==> config.mk <==
export PLATFORM = asap7
export DESIGN_NAME = bk_ay_psg_regif
export DESIGN_NICKNAME = d
export VERILOG_FILES = /design/src/rtl/bk_ay_psg_regif.sv
export SDC_FILE = /design/constraint.sdc
export NUM_CORES = 1
export LEC_CHECK = 0
export ABC_AREA = 1
export BUFFER_PORTS_ARGS = -buffer_cell BUFx2_ASAP7_75t_R
export CAP_MARGIN = 40
export CORE_MARGIN = 1.2
export CORE_UTILIZATION = 53
export CORNER = WC
export DETAILED_ROUTE_END_ITERATION = 12
export PLACE_DENSITY = 0.76
export SYNTH_ARGS = -nofsm -noshare
export SYNTH_HDL_FRONTEND = slang
export SYNTH_SLANG_ARGS = --single-unit
==> constraint.sdc <==
# times in ps, capacitances in fF
create_clock -name clk -period 430 [get_ports clk]
set_input_delay 21.5 -clock clk [delete_from_list [all_inputs] [get_ports clk]]
set_output_delay 21.5 -clock clk [all_outputs]
set_load 1 [all_outputs]
==> src/rtl/bk_ay_psg_regif.sv <==
// AY-3-8910 style PSG bus responder: synchronizes and filters BDIR/BC1/BC2 commands and holds the 16 x 8 register file.
// Optional build macro AY_REGMASK_EN applies the AY-3-8910 per-register bit masks to stored data.
module bk_ay_psg_regif #(
    parameter logic [3:0] CHIP_ADDR = 4'h0,
    parameter int         FILT_LEN  = 2
) (
    input  logic         clk,
    input  logic         rst_n,
    input  logic         bdir,
    input  logic         bc1,
    input  logic         bc2,
    input  logic [7:0]   da_in,
    output logic [7:0]   da_out,
    output logic         da_oe,
    output logic [3:0]   reg_addr,
    output logic         reg_wr,
    output logic [7:0]   reg_wdata,
    output logic         env_restart,
    output logic [127:0] regs
);

    localparam logic [1:0] ST_IDLE  = 2'd0;
    localparam logic [1:0] ST_LATCH = 2'd1;
    localparam logic [1:0] ST_WRITE = 2'd2;
    localparam logic [1:0] ST_READ  = 2'd3;
    localparam logic [2:0] FILT_THR = 3'(FILT_LEN);

    logic [10:0] r_sync1;
    logic [10:0] r_sync2;
    logic [2:0]  r_last_code;
    logic [2:0]  r_cnt;
    logic [1:0]  r_state;
    logic [3:0]  r_addr;
    logic        r_selected;
    logic [7:0]  r_hold;
    logic [7:0]  r_regs [16];
    logic [7:0]  r_dout;
    logic        r_oe;
    logic        r_wr;
    logic [7:0]  r_wdata;
    logic        r_env;

    logic [2:0]  w_code;
    logic [7:0]  w_da;
    logic [1:0]  w_cmd;
    logic [2:0]  w_cnt_next;
    logic [1:0]  w_state_next;
    logic        w_commit;
    logic [7:0]  w_wdata;

    function automatic logic [7:0] f_mask(input logic [3:0] a);
`ifdef AY_REGMASK_EN
        case (a)
            4'd1, 4'd3, 4'd5, 4'd13:  f_mask = 8'h0F;
            4'd6, 4'd8, 4'd9, 4'd10:  f_mask = 8'h1F;
            default:                  f_mask = 8'hFF;
        endcase
`else
        f_mask = (a == a) ? 8'hFF : 8'hFF;
`endif
    endfunction

    assign w_code = r_sync2[10:8];
    assign w_da   = r_sync2[7:0];

    always_comb begin
        w_cmd = ST_IDLE;
        case (w_code)
            3'b001, 3'b100, 3'b111: w_cmd = ST_LATCH;
            3'b110:                 w_cmd = ST_WRITE;
            3'b011:                 w_cmd = ST_READ;
            default:                w_cmd = ST_IDLE;
        endcase
    end

    // The run length counts raw codes, so e.g. 001 -> 111 restarts it even though both mean LADDR.
    assign w_cnt_next   = (w_code != r_last_code) ? 3'd1 :
                          (r_cnt == 3'd7)         ? 3'd7 : r_cnt + 3'd1;
    assign w_state_next = (w_cnt_next >= FILT_THR) ? w_cmd : r_state;
    assign w_commit     = (r_state == ST_WRITE) && (w_state_next != ST_WRITE) && r_selected;
    assign w_wdata      = r_hold & f_mask(r_addr);

    always_ff @(posedge clk or negedge rst_n) begin
        if (!rst_n) begin
            r_sync1     <= '0;
            r_sync2     <= '0;
            r_last_code <= 3'b000;
            r_cnt       <= 3'd0;
            r_state     <= ST_IDLE;
        end else begin
            r_sync1     <= {bdir, bc2, bc1, da_in};
            r_sync2     <= r_sync1;
            r_last_code <= w_code;
            r_cnt       <= w_cnt_next;
            r_state     <= w_state_next;
        end
    end

    always_ff @(posedge clk or negedge rst_n) begin
        if (!rst_n) begin
            r_addr     <= 4'd0;
            r_selected <= 1'b0;
            r_hold     <= 8'd0;
            r_wr       <= 1'b0;
            r_wdata    <= 8'd0;
            r_env      <= 1'b0;
            r_dout     <= 8'd0;
            r_oe       <= 1'b0;
            for (int i = 0; i < 16; i++) begin
                r_regs[i] <= 8'd0;
            end
        end else begin
            if (r_state == ST_LATCH) begin
                r_addr     <= w_da[3:0];
                r_selected <= (w_da[7:4] == CHIP_ADDR);
            end
            if (r_state == ST_WRITE) begin
                r_hold <= w_da;
            end
            r_wr  <= w_commit;
            r_env <= w_commit && (r_addr == 4'd13);
            if (w_commit) begin
                r_regs[r_addr] <= w_wdata;
                r_wdata        <= w_wdata;
            end
            // Commit happens on the WRITE exit edge, so a direct WRITE->READ reads back the new value.
            r_dout <= (r_state == ST_READ) ? r_regs[r_addr] : 8'd0;
            r_oe   <= (r_state == ST_READ) && r_selected;
        end
    end

    generate
        for (genvar gi = 0; gi < 16; gi++) begin : g_regs_out
            assign regs[gi*8 +: 8] = r_regs[gi];
        end
    endgenerate

    assign da_out      = r_dout;
    assign da_oe       = r_oe;
    assign reg_addr    = r_addr;
    assign reg_wr      = r_wr;
    assign reg_wdata   = r_wdata;
    assign env_restart = r_env;

endmodule

**Word level (Yosys, flattened, before mapping)**

Cells that the tools add are included.

- Flip-flop bits (word level): 190
- Latch bits: 0
- Bits in writable memories: 0
- ROM bits: 0
- Input port bits: 13
- Output and inout port bits: 151
- Logic and storage cells: 64
- Memories kept: 0

- $add $sub $neg: 1
- Multipliers: 0
- Divide/modulo/power cells: 0
- Magnitude comparators: 3
- Equal/unequal tests: 12
- Shift operators: 0
- Mux-type cells: 11
- Bitwise gates (word level): 1
- Reductions and logical operators: 7

Operator list:

| operator | number |
|---|---|
| 128-bit bitwise mux | 1 |
| 8-bit binary-select mux with 4-bit select | 1 |
| 8-bit demux with 4-bit select | 1 |
| 8-bit two-way mux | 4 |
| 3-bit == test (second input constant) | 4 |
| 3-bit two-way mux | 2 |
| 2-bit one-hot mux with 3 select lines | 1 |
| 5-bit >= comparator (second input constant) | 1 |
| 1-bit logical AND | 5 |
| 5-bit by 1-bit less-than comparator with 1-bit output (second input constant) | 1 |
| 4-bit inverter with 5-bit output | 1 |
| 2-bit == test (second input constant) | 2 |
| 4-bit == test (second input constant) | 1 |
| 4-bit logical NOT | 1 |
| 3-bit by 1-bit adder with 3-bit output (second input constant) | 1 |
| 3-bit by 1-bit == test with 1-bit output (second input constant) | 1 |
| 3-bit by 2-bit == test with 1-bit output (second input constant) | 1 |
| 3-bit by 2-bit >= comparator with 1-bit output (second input constant) | 1 |
| 3-bit inequality test | 1 |
| 3-bit OR reduction | 1 |
| 2-bit by 1-bit == test with 1-bit output (second input constant) | 1 |
| 2-bit two-way mux | 1 |
| 2-bit inequality test (second input constant) | 1 |

**Depth between registers and ports, before layout**

Gate-level depths: netlist of run 1.

- Word-level depth: 9
- Depth in mapped cells: 11
- Gate-level depth less buffers: 8

**Worst setup path before layout of run 1**

No wires, ideal clock.

- Path kind: flip-flop to flip-flop
- Start point: reg r_sync2[9]
- End point: reg r_regs, in the netlist regs[32]
- Library setup time: 36.6 ps
- Data arrival time: 450.5 ps
- Data required time: 393.4 ps
- Slack: -57.1 ps
- Stages on the path, launching flop included: 11
- Path buffers: 2
- Clock period less this slack: 487.1 ps
- Cell sequence: DFFASRHQNx1 -> XOR2x2 -> NOR3x2 -> NAND2x2 -> NAND2x1 -> NAND2x2 -> OAI21x1 -> BUFx3 -> BUFx3 -> OAI21x1 -> NAND2x2

- Cells in the longest elaborated chain, start to end: 7
- Elaborated cells between the ends (all ways): 14
- Classes of those cells: 1 x order compare; 7 x eq/ne; 3 x mux; 3 x reduce/logical

Ends and longest elaborated chain:

| element | RTL line | text |
|---|---|---|
| start: declaration | 29 | `logic [10:0] r_sync2;` |
| start signal: assignment | 92 | `r_sync2 <= r_sync1;` |
| 3-bit inequality test (tied with other cells) | 77 | `assign w_cnt_next = (w_code != r_last_code) ? 3'd1 :` |
| 3-bit two-way mux or 3-bit OR reduction (tied branches) | 77, 68 |  |
| 3-bit by 2-bit >= comparator with 1-bit output or 2-bit one-hot mux with 3 select lines (tied branches) | 79, 68 |  |
| 2-bit two-way mux * | 79 | `assign w_state_next = (w_cnt_next >= FILT_THR) ? w_cmd : r_state;` |
| via w_state_next[0] | 47 | `logic [1:0] w_state_next;` |
| 2-bit inequality test * | 80 | `assign w_commit = (r_state == ST_WRITE) && (w_state_next != ST_WRITE) && r_selected;` |
| 1-bit logical AND * (2 in series) | 80 |  |
| end signal: indexed assignment | 123 | `r_regs[r_addr] <= w_wdata;` |
| end: declaration | 36 | `logic [7:0] r_regs [16];` |

Mark *: on every way through the listed nets, which the timed path passes. The rest lies on a longest branch.
A chain may end at the register's enable or synchronous reset.

**Worst setup path in the final report of run 1**

- Start point: reg r_sync2[8]
- End point: reg r_regs, in the netlist regs[14]

The elaborated chain is that of the path after synthesis.

==> impl_metrics.toml, run 1 <==
[run_status]
outcome = "finished, violations left"
violations = "setup timing"

[clocking]
clock_latency_ps = 131
cts.sinks = 190
cts.clk_slew.worst_paths_ps = 30
htree_levels = 4
root_buffer = "BUFx4"
clockBufferDepth = 2
cts_buffers = 17
tritoncts = "built"

[finish]
final_common_cell = "BUFx2"
area_growth_pct = 24.69
layout-drive-gt1-share_pct = 32.17
area.sequential_sq_um = 72.03
n_antenna_cell = 0
fillers = 1538
design_area_sq_um = 207.2
final_cell_mix = "BUFx2 (263), DFFASRHQNx1 (190), TIEHIx1 (190), INVx1 (189), OAI21x1 (157)"
nets = 1551
multi_input_area_sq_um = 78.59

[timing]
fin_ws_ps = -58.45
min_period_ps = 488.5
rsz0062_at_grt = "yes"
slew_viol_final = 0
tightest_slew_ps = 221.1
fmax_ghz = 2.047
whs_ps = 8.156
clock_skew_ps = 9.778
hold_viol = 0
fin_crit_sh_pct = 113.6
maxSlewHeadroom_pct = 30.89
finalSetupViolCount = 138

[flow_run]
max_cap_viol_count = 0

[placement]
portBuffers = 163
dpl_cell_area_sq_um = 194.3
hpwl_um = 2815
dp_slack_ps = -58.05
gp_congestion = 0.5710

[setup_path]
end_kind = "register"
arrival_ps = 585
crit_type = "register to register"
start_kind = "register"
cp.required_ps = 526
cp_max_fo = 16

[detailed_routing]
via_per_inst = 6.942
ant_nets = 0
wl_um = 3852
drtPass1Iterations = 4
vias = 11669
wl_per_cell_um = 2.291
drc = 0
initialDrtViolationCount = 192

[synthesis]
ys_ff_latch = 190
ys_warn_count = 1
syn_avg_cell_area_sq_um = 0.1552
yosysUniqueCellTypes = 27
ys_seq_area_share_pct = 43.34
syn_area_sq_um = 166.2
synthCells = 1071

[pwr]
ir_worst_vdd_mv = 4.304
p_leak_uw = 2.250
power_uw = 1223
power_density_mw_per_mm2 = 5905

[die]
start_util_pct = 53.63
rows = 65
die_h_um = 20.11
core_sq_um = 309.9
io_pins = 164
die_area_sq_um = 404.3
dieWidth_um = 20.11

[global_route]
grt_max_degree = 68
grt-ovfl-total = 0
groute.usage.overall_pct = 11.69
grt_pass1_vias = 10660
grt_pass1_wl_um = 5955

[min_path]
hp-class = "input pin to asynchronous set/reset pin"
[layout make-up]
type / count / share of cell area, %
Multi-Input combinational cell: 604 / 37.93
Sequential cell: 190 / 34.76
Timing Repair Buffer: 335 / 14.16
Inverter: 200 / 4.299
Tie cell: 190 / 4.011
Clock buffer: 20 / 1.844
Tap cell: 130 / 1.829
Clock inverter: 12 / 1.175
[synth_stat cells]
cell,instances,share of area (%)
INVx1,199,5.2
DFFASRHQNx1,190,43
OAI21x1,157,11
NAND2x1,114,6.0
NAND3x1,91,8.8
AO22x1,64,5.1
BUFx2,42,1.8
NAND3x2,40,7.0
OA21x2,32,2.0
NAND2x2,30,2.6
BUFx3,26,1.4
NOR2x1,22,1.2
AO21x1,14,0.74
AND3x1,13,0.68
AOI21x1,10,0.70
AND2x2,6,0.32
BUFx12f,6,0.95
XOR2x2,4,0.39
BUFx6f,2,0.18
OR3x1,2,0.11
AND3x2,1,0.061
AND5x1,1,0.070
INVx2,1,0.035
NOR2x2,1,0.088
NOR3x2,1,0.18
OA211x2,1,0.070
TIEHIx1,1,0.026
[per-stage QoR]
| step | std cells | TNS [ps] | utilization (%) |
|---|---|---|---|
| 2_1_floorplan | 1260 | -5717 | - |
| 3_3_place_gp | 1585 | -6014 | 62.71 |
| 3_5_place_dp | 1585 | -6980 | 62.71 |
| 4_1_cts | 1680 | -6530 | 66.77 |
| 5_1_grt | 1681 | -8807 | 66.86 |
| 6_report | 1681 | -6737 | 66.86 |
[worst max-delay path, stage by stage, from the launching register on]
cell and delay (ps):
DFFASRHQNx1 102, BUFx3 40, XOR2x2 43, AOI21x1 26, INVx1 21, NAND3x1 31
NAND2x2 20, OAI21x1 31, BUFx6f 47, BUFx12f 39, OAI21x1 25, NAND2x2 26
[path summary, 6_finish.rpt]
kind | startpoint | to | slack (ps) | cells after the start
max | r_sync2[8] | regs[14] | -58 | 11
min | rst_n | regs[113] | 8 | 5
max reg2reg | r_sync2[8] | regs[14] | -58 | 11
min reg2reg | r_sync1[2] | r_sync2[2] | 67 | 1
max in group asynchronous | rst_n | r_cnt[0] | 347 | 5
min in group clk | bc1 | r_sync1[8] | 20 | 6
[sequential cells by signal, indices dropped and copies added, names as in the netlist, 3 cells and up]
signal	count
reg_wdata	8
da_out	8
r_hold	8
r_cnt	3
r_last_code	3
r_sync2	11
reg_addr	4
regs	128
r_sync1	11
[layer usage]
layer / global-route usage [%] / vias to the layer above / wire length [um]
M1: - / 4147 / -
M2: 27.00 / 6560 / 1315
M3: 24.65 / 833 / 2028
M4: 2.707 / 129 / 404
M5: 2.552 / 0 / 103
M6: 0 / 0 / 0
M7: 0 / - / 0
[timing repair]
item                                    4_1_cts  5_1_grt
endpoints found under the hold margin        78        0
setup buffers                                 4        0
hold buffers                                 59        0
cloned                                        0        1
endpoints found under the setup margin      139      142
pin swaps                                     2        3
[kinds of logic after synthesis]
| group | share of synthesized area, % |
|---|---|
| buf+inv | 9.607 |
| xor+xnor | 0.3860 |
| other cells | 0.02632 |
| simple gates | 27.09 |
| compound gates | 19.55 |
| flops | 43.34 |
[power by group]
| part | switching, uW | internal [uW] |
|---|---|---|
| Clock | 172 | 161 |
| Sequential | 25.1 | 319 |
| Combinational | 392 | 151 |
| Total | 590 | 632 |
Power figures use the tool's default switching activity.
==> run 2, diff against run 1 <==
--- a/config.mk
+++ b/config.mk
@@ -5,11 +5,10 @@
 export SDC_FILE = /design/constraint.sdc
 export NUM_CORES = 1
 export LEC_CHECK = 0
-export ABC_AREA = 1
 export BUFFER_PORTS_ARGS = -buffer_cell BUFx2_ASAP7_75t_R
 export CAP_MARGIN = 40
 export CORE_MARGIN = 1.2
-export CORE_UTILIZATION = 53
+export CORE_UTILIZATION = 52
 export CORNER = WC
 export DETAILED_ROUTE_END_ITERATION = 12
 export PLACE_DENSITY = 0.76
==> run 2 against run 1 <==
Against the previous run: the flow still finishes with violations (setup timing); first-iteration DRC count grew 54%; largest power group unchanged; via count shrank 6.2%; total power rose by 18%; clock skew shrank 0.97 ps; clock power increased by 2%; register-to-register slack better by 23 ps; core utilization grew 2.1 points.
==> impl_metrics.toml, run 2 <==
[clocking]
root_buffer = "BUFx4"
cts.sinks = 190
htree_levels = 4
tritoncts = "built"
cts_buffers = 17
cts.clk_slew.worst_paths_ps = 25
clockBufferDepth = 2
clock_latency_ps = 127

[timing]
tightest_slew_ps = 246.6
clock_skew_ps = 8.811
slew_viol_final = 0
rsz0062_at_grt = "yes"
fin_setup_tns_ps = -3004
fmax_ghz = 2.149
min_period_ps = 465.3
finalSetupViolCount = 125
hold_viol = 0
maxSlewHeadroom_pct = 22.93
fin_crit_sh_pct = 108.2
fin_ws_ps = -35.26

[finish]
final_common_cell = "BUFx2"
layout-drive-gt1-share_pct = 40.76
utilization_pct = 69.00
area_growth_pct = 29.89
n_antenna_cell = 0
final_cell_mix = "BUFx2 (269), DFFASRHQNx1 (190), TIEHIx1 (190), INVx1 (170), AOI21x1 (141)"
nets = 1455
largest_register_ffs = 128

[global_route]
groute.usage.overall_pct = 12.05
grt_pass1_vias = 9939
grt_max_degree = 52
grt-ovfl-total = 0
grt_pass1_wl_um = 5470

[die]
start_util_pct = 53.12
rows = 60
dieWidth_um = 18.86
io_pins = 164
die_h_um = 18.86
core_sq_um = 265.1
die_area_sq_um = 355.5

[placement]
hpwl_um = 2603
portBuffers = 163
gp_congestion = 0.5833
dp_slack_ps = -40.54

[pwr]
p_leak_uw = 2.255
power_density_mw_per_mm2 = 7919
ir_worst_vdd_mv = 4.539

[min_path]
hp-class = "input pin to asynchronous set/reset pin"

[synthesis]
synth.area.top_cells = "DFFASRHQNx1 (51%), AOI21x1 (12%), AND2x2 (8.0%)"
synth_top_area_cell = "DFFASRHQNx1"
ys_ff_latch = 190
synth_commonest_cells = "DFFASRHQNx1 (190), INVx1 (171), AOI21x1 (141)"
yosys.cell_count.top_type = "DFFASRHQNx1"
synthCells = 979
yosysUniqueCellTypes = 27
syn_area_sq_um = 140.8
ys_warn_count = 1
synth-async-reset-ratio_pct = 100.0
ys_seq_area_share_pct = 51.15
synth_top_area_share_pct = 51.15
ys.flop_type = "DFFASRHQNx1"
syn_avg_cell_area_sq_um = 0.1438

[detailed_routing]
drc = 0
wl_m3_um = 1964
ant_nets = 0
vias = 10949
via_per_inst = 6.952
drtPass1Iterations = 4
top_layer = "M5"
initialDrtViolationCount = 296
route.m4.wl_um = 479
wl_um = 3680
wl_per_cell_um = 2.337
wl_m2_um = 1107

[setup_path]
timing.rr.start = "r_sync2[10]"
end_kind = "register"
cp_max_fo = 8
cp.required_ps = 520
reg2reg_depth = 5
arrival_ps = 555
startpoint = "r_sync2[10]"
start_kind = "register"
crit_type = "register to register"

[run_status]
violations = "setup timing"
outcome = "finished, violations left"

[flow_run]
max_cap_viol_count = 0
-- run 2: worst max-delay path, cell delays in order (launching register included) --
cell and delay, ps:
DFFASRHQNx1 100, XOR2x2 54, OR4x2 94, OR5x2 113, AND2x2 47, AOI21x1 18
-- run 2: repair_timing --
action	CTS	global route
hold buffers	59	0
endpoints found under the setup margin	140	145
gates cloned	2	7
pin swaps	10	17
hold endpoints to repair	161	0
setup buffers	3	7
-- run 2: kinds of logic after synthesis --
kind of cell / synth area share [%]
buffers and inverters: 8.791
other: 0.03106
XOR/XNOR: 0.7973
AND/OR/NAND/NOR: 19.45
AO/OA/AOI/OAI: 19.79
flip-flops: 51.15
-- run 2: worst paths after layout --
| path | end | slack [ps] |
|---|---|---|
| setup / recovery | regs[100] | -35 |
| hold / removal | r_cnt[2] | 7 |
| setup reg to reg | regs[100] | -35 |
| hold reg to reg | r_sync2[9] | 63 |
| max in group asynchronous | regs[62] | 349 |
| min in group clk | r_sync1[2] | 24 |
-- run 2: stage by stage --
stage / power (uW) / hold slack (ps) / area, sq um / instances
6_report: 1448 / 7.311 / 182.9 / 1575
5_1_grt: 1491 / 8.476 / 182.9 / 1575
4_1_cts: 1377 / 9.700 / 179.3 / 1561
3_5_place_dp: 1021 / 28.39 / 167.2 / 1465
3_3_place_gp: 1015 / 28.24 / 167.2 / 1465
2_1_floorplan: 856.0 / -6.748 / 149.1 / 1168
-- run 2: power by group --
group / total, uW / leakage [uW] / internal (uW) / switching, uW
clock: 340 / 0.110 / 186 / 154
combinational: 681 / 1.77 / 316 / 364
sequential: 427 / 0.376 / 361 / 66.3
-- run 2: metal layers --
layer	vias up	GRT usage, %
M6	0	0
M3	897	26.47
M5	0	3.311
M1	3892	-
M7	-	0
M4	142	3.279
M2	6018	25.62
-- run 2: final cells by class --
| type | count | area, sq um |
|---|---|---|
| tie | 190 | 8.311 |
| tap | 120 | 3.499 |
| sequential | 190 | 72.03 |
| clock inverter | 8 | 1.006 |
| clock buffer | 24 | 4.709 |
| timing repair buffer | 318 | 27.19 |
| fill | 1404 | 82.16 |
| inverter | 172 | 7.567 |
| multi-input combinational | 553 | 58.60 |
==> run 3, diff against run 2 <==
==> config.mk (replaced) <==
export PLATFORM = asap7
export DESIGN_NAME = bk_ay_psg_regif
export DESIGN_NICKNAME = d
export VERILOG_FILES = /design/src/rtl/bk_ay_psg_regif.sv
export SDC_FILE = /design/constraint.sdc
export NUM_CORES = 1
export LEC_CHECK = 0
export CAP_MARGIN = 40
export CORE_MARGIN = 1.2
export CORE_UTILIZATION = 55
export CORNER = WC
export DETAILED_ROUTE_END_ITERATION = 12
export DONT_BUFFER_PORTS = 1
export PLACE_DENSITY = 0.74
export SYNTH_ARGS = -nofsm -noshare
export SYNTH_HDL_FRONTEND = slang
export SYNTH_SLANG_ARGS = --single-unit
==> run 3 against run 2 <==
Against the previous run: the run still ends with setup timing unresolved; worst setup slack worse by 6.7 ps; routed wire length down 6.5%; worst hold slack better by 2.7 ps; sequential share of layout area is 3.0 points higher; clock-buffer cell count stayed put.
==> impl_metrics.toml, run 3 (synthesis results as in run 2) <==
[placement]
gp_congestion = 0.5734
dp_cells = 1290
hpwl_um = 2474
portBuffers = 0

[detailed_routing]
vias = 10155
ant_nets = 0
route.m4.wl_um = 428
via_per_inst = 7.233
wl_m3_um = 1784
wl_per_cell_um = 2.452
wl_m2_um = 1113
drc = 0
initialDrtViolationCount = 254
wl_um = 3442
drtPass1Iterations = 4

[die]
start_util_pct = 56.45
io_pins = 164
rows = 58
die_area_sq_um = 338.6
dieWidth_um = 18.40
core_sq_um = 249.5
die_h_um = 18.40

[finish]
nets = 1289
finalNonFillerCells = 1404
fillers = 1314
area_growth_pct = 20.58
largest_register_ffs = 128
layout-drive-gt1-share_pct = 32.92
final_cell_mix = "DFFASRHQNx1 (190), TIEHIx1 (190), INVx1 (171), AOI21x1 (141), BUFx2 (125)"
n_antenna_cell = 0

[clocking]
cts.sinks = 190
tritoncts = "built"
clockBufferDepth = 2
htree_levels = 4
root_buffer = "BUFx4"
cts.clk_slew.worst_paths_ps = 26
clock_latency_ps = 126
cts_buffers = 17

[timing]
rsz0062_at_grt = "yes"
slew_viol_final = 0
whs_ps = 9.991
hold_viol = 0
maxSlewHeadroom_pct = 41.17
fin_ws_ps = -41.92
tightest_slew_ps = 188.2
clock_skew_ps = 9.191
fin_setup_tns_ps = -3874
min_period_ps = 471.9
finalSetupViolCount = 138
fin_crit_sh_pct = 109.7
fmax_ghz = 2.119

[pwr]
ir_worst_vdd_mv = 4.293
p_leak_uw = 1.898
power_uw = 1325
power_density_mw_per_mm2 = 7804

[setup_path]
worst-path-buf-inv = 1
slowest_stage = "DFFASRHQNx1"
reg2reg_depth = 6
timing.rr.end = "regs[43]"
slowest_delay_ps = 103
critical-path-top-delay-family = "simple AND/OR/NAND/NOR gates"
cp.required_ps = 517
cp_common_cell = "OR4x2"
arrival_ps = 559
timing.rr.start = "r_sync2[10]"
crit_type = "register to register"
r2r_slack_ps = -42
end_kind = "register"
worstPathCellList = "XOR2x2 -> OR4x2 -> BUFx4f -> OR4x2 -> AND2x2 -> AOI21x1"
start_kind = "register"
cp_max_fo = 8

[global_route]
grt_pass1_wl_um = 5194
grt_max_degree = 184
grt_pass1_vias = 9179
groute.usage.overall_pct = 12.12
grt-ovfl-total = 0

[flow_run]
max_cap_viol_count = 0

[run_status]
outcome = "finished, violations left"
violations = "setup timing"

[min_path]
hp-class = "input pin to asynchronous set/reset pin"
## run 3: worst min-delay path: stages
cell and delay, ps:
BUFx2 19, BUFx2 23, BUFx2 23, BUFx2 23
BUFx2 25, BUFx10 41
## run 3: repair_timing
item,in CTS,in global routing
endpoints found under the hold margin,201,52
setup buffers,5,2
hold buffers,70,3
pin swaps,14,4
cloned,0,1
setup endpoints to repair,139,145
## run 3: layout make-up
type                            count  area, sq um  share of cell area, %
Sequential cell                   190        72.03                  42.42
Multi-Input combinational cell    552        59.53                  35.06
Timing Repair Buffer              153        14.06                  8.277
Tie cell                          190        8.311                  4.894
Inverter                          172        7.538                  4.439
Clock buffer                       24        4.287                  2.524
Tap cell                          116        3.383                  1.992
Clock inverter                      7       0.6707                 0.3950
## run 3: per-stage QoR
step	setup WS (ps)	area [sq um]	util, %
global route	-45.15	169.8	68.07
floorplan	-29.03	149.1	-
detailed placement	-37.78	154.1	61.76
finish	-41.92	169.8	68.07
CTS	-37.35	166.2	66.60
global placement	-34.29	154.1	61.76
## run 3: where the power goes
group | internal [uW] | switching (uW) | total [uW]
Clock | 165 | 147 | 312
Combinational | 248 | 337 | 586
Sequential | 361 | 65.9 | 427
Total | 773 | 550 | 1330
## run 3: layer usage
| metal | vias to the layer above | part of all wire (%) | global-route usage [%] |
|---|---|---|---|
| M1 | 3556 | - | - |
| M2 | 5700 | 32 | 26.80 |
| M3 | 771 | 52 | 25.60 |
| M4 | 126 | 12 | 4.005 |
| M5 | 2 | 3.4 | 2.974 |
| M6 | 0 | 0 | 0 |
| M7 | - | 0 | 0 |
## run 3: how the worst max path moves through the flow
stage              startpoint       end  cells past startpoint
6_report          r_sync2[10]  regs[43]                      6
5_1_grt        r_last_code[0]  regs[96]                      6
4_1_cts           r_sync2[10]  regs[20]                      6
3_5_place_dp      r_sync2[10]  regs[27]                      5
3_3_place_gp   r_last_code[0]  regs[93]                      5
2_1_floorplan      r_sync2[8]   regs[0]                      6
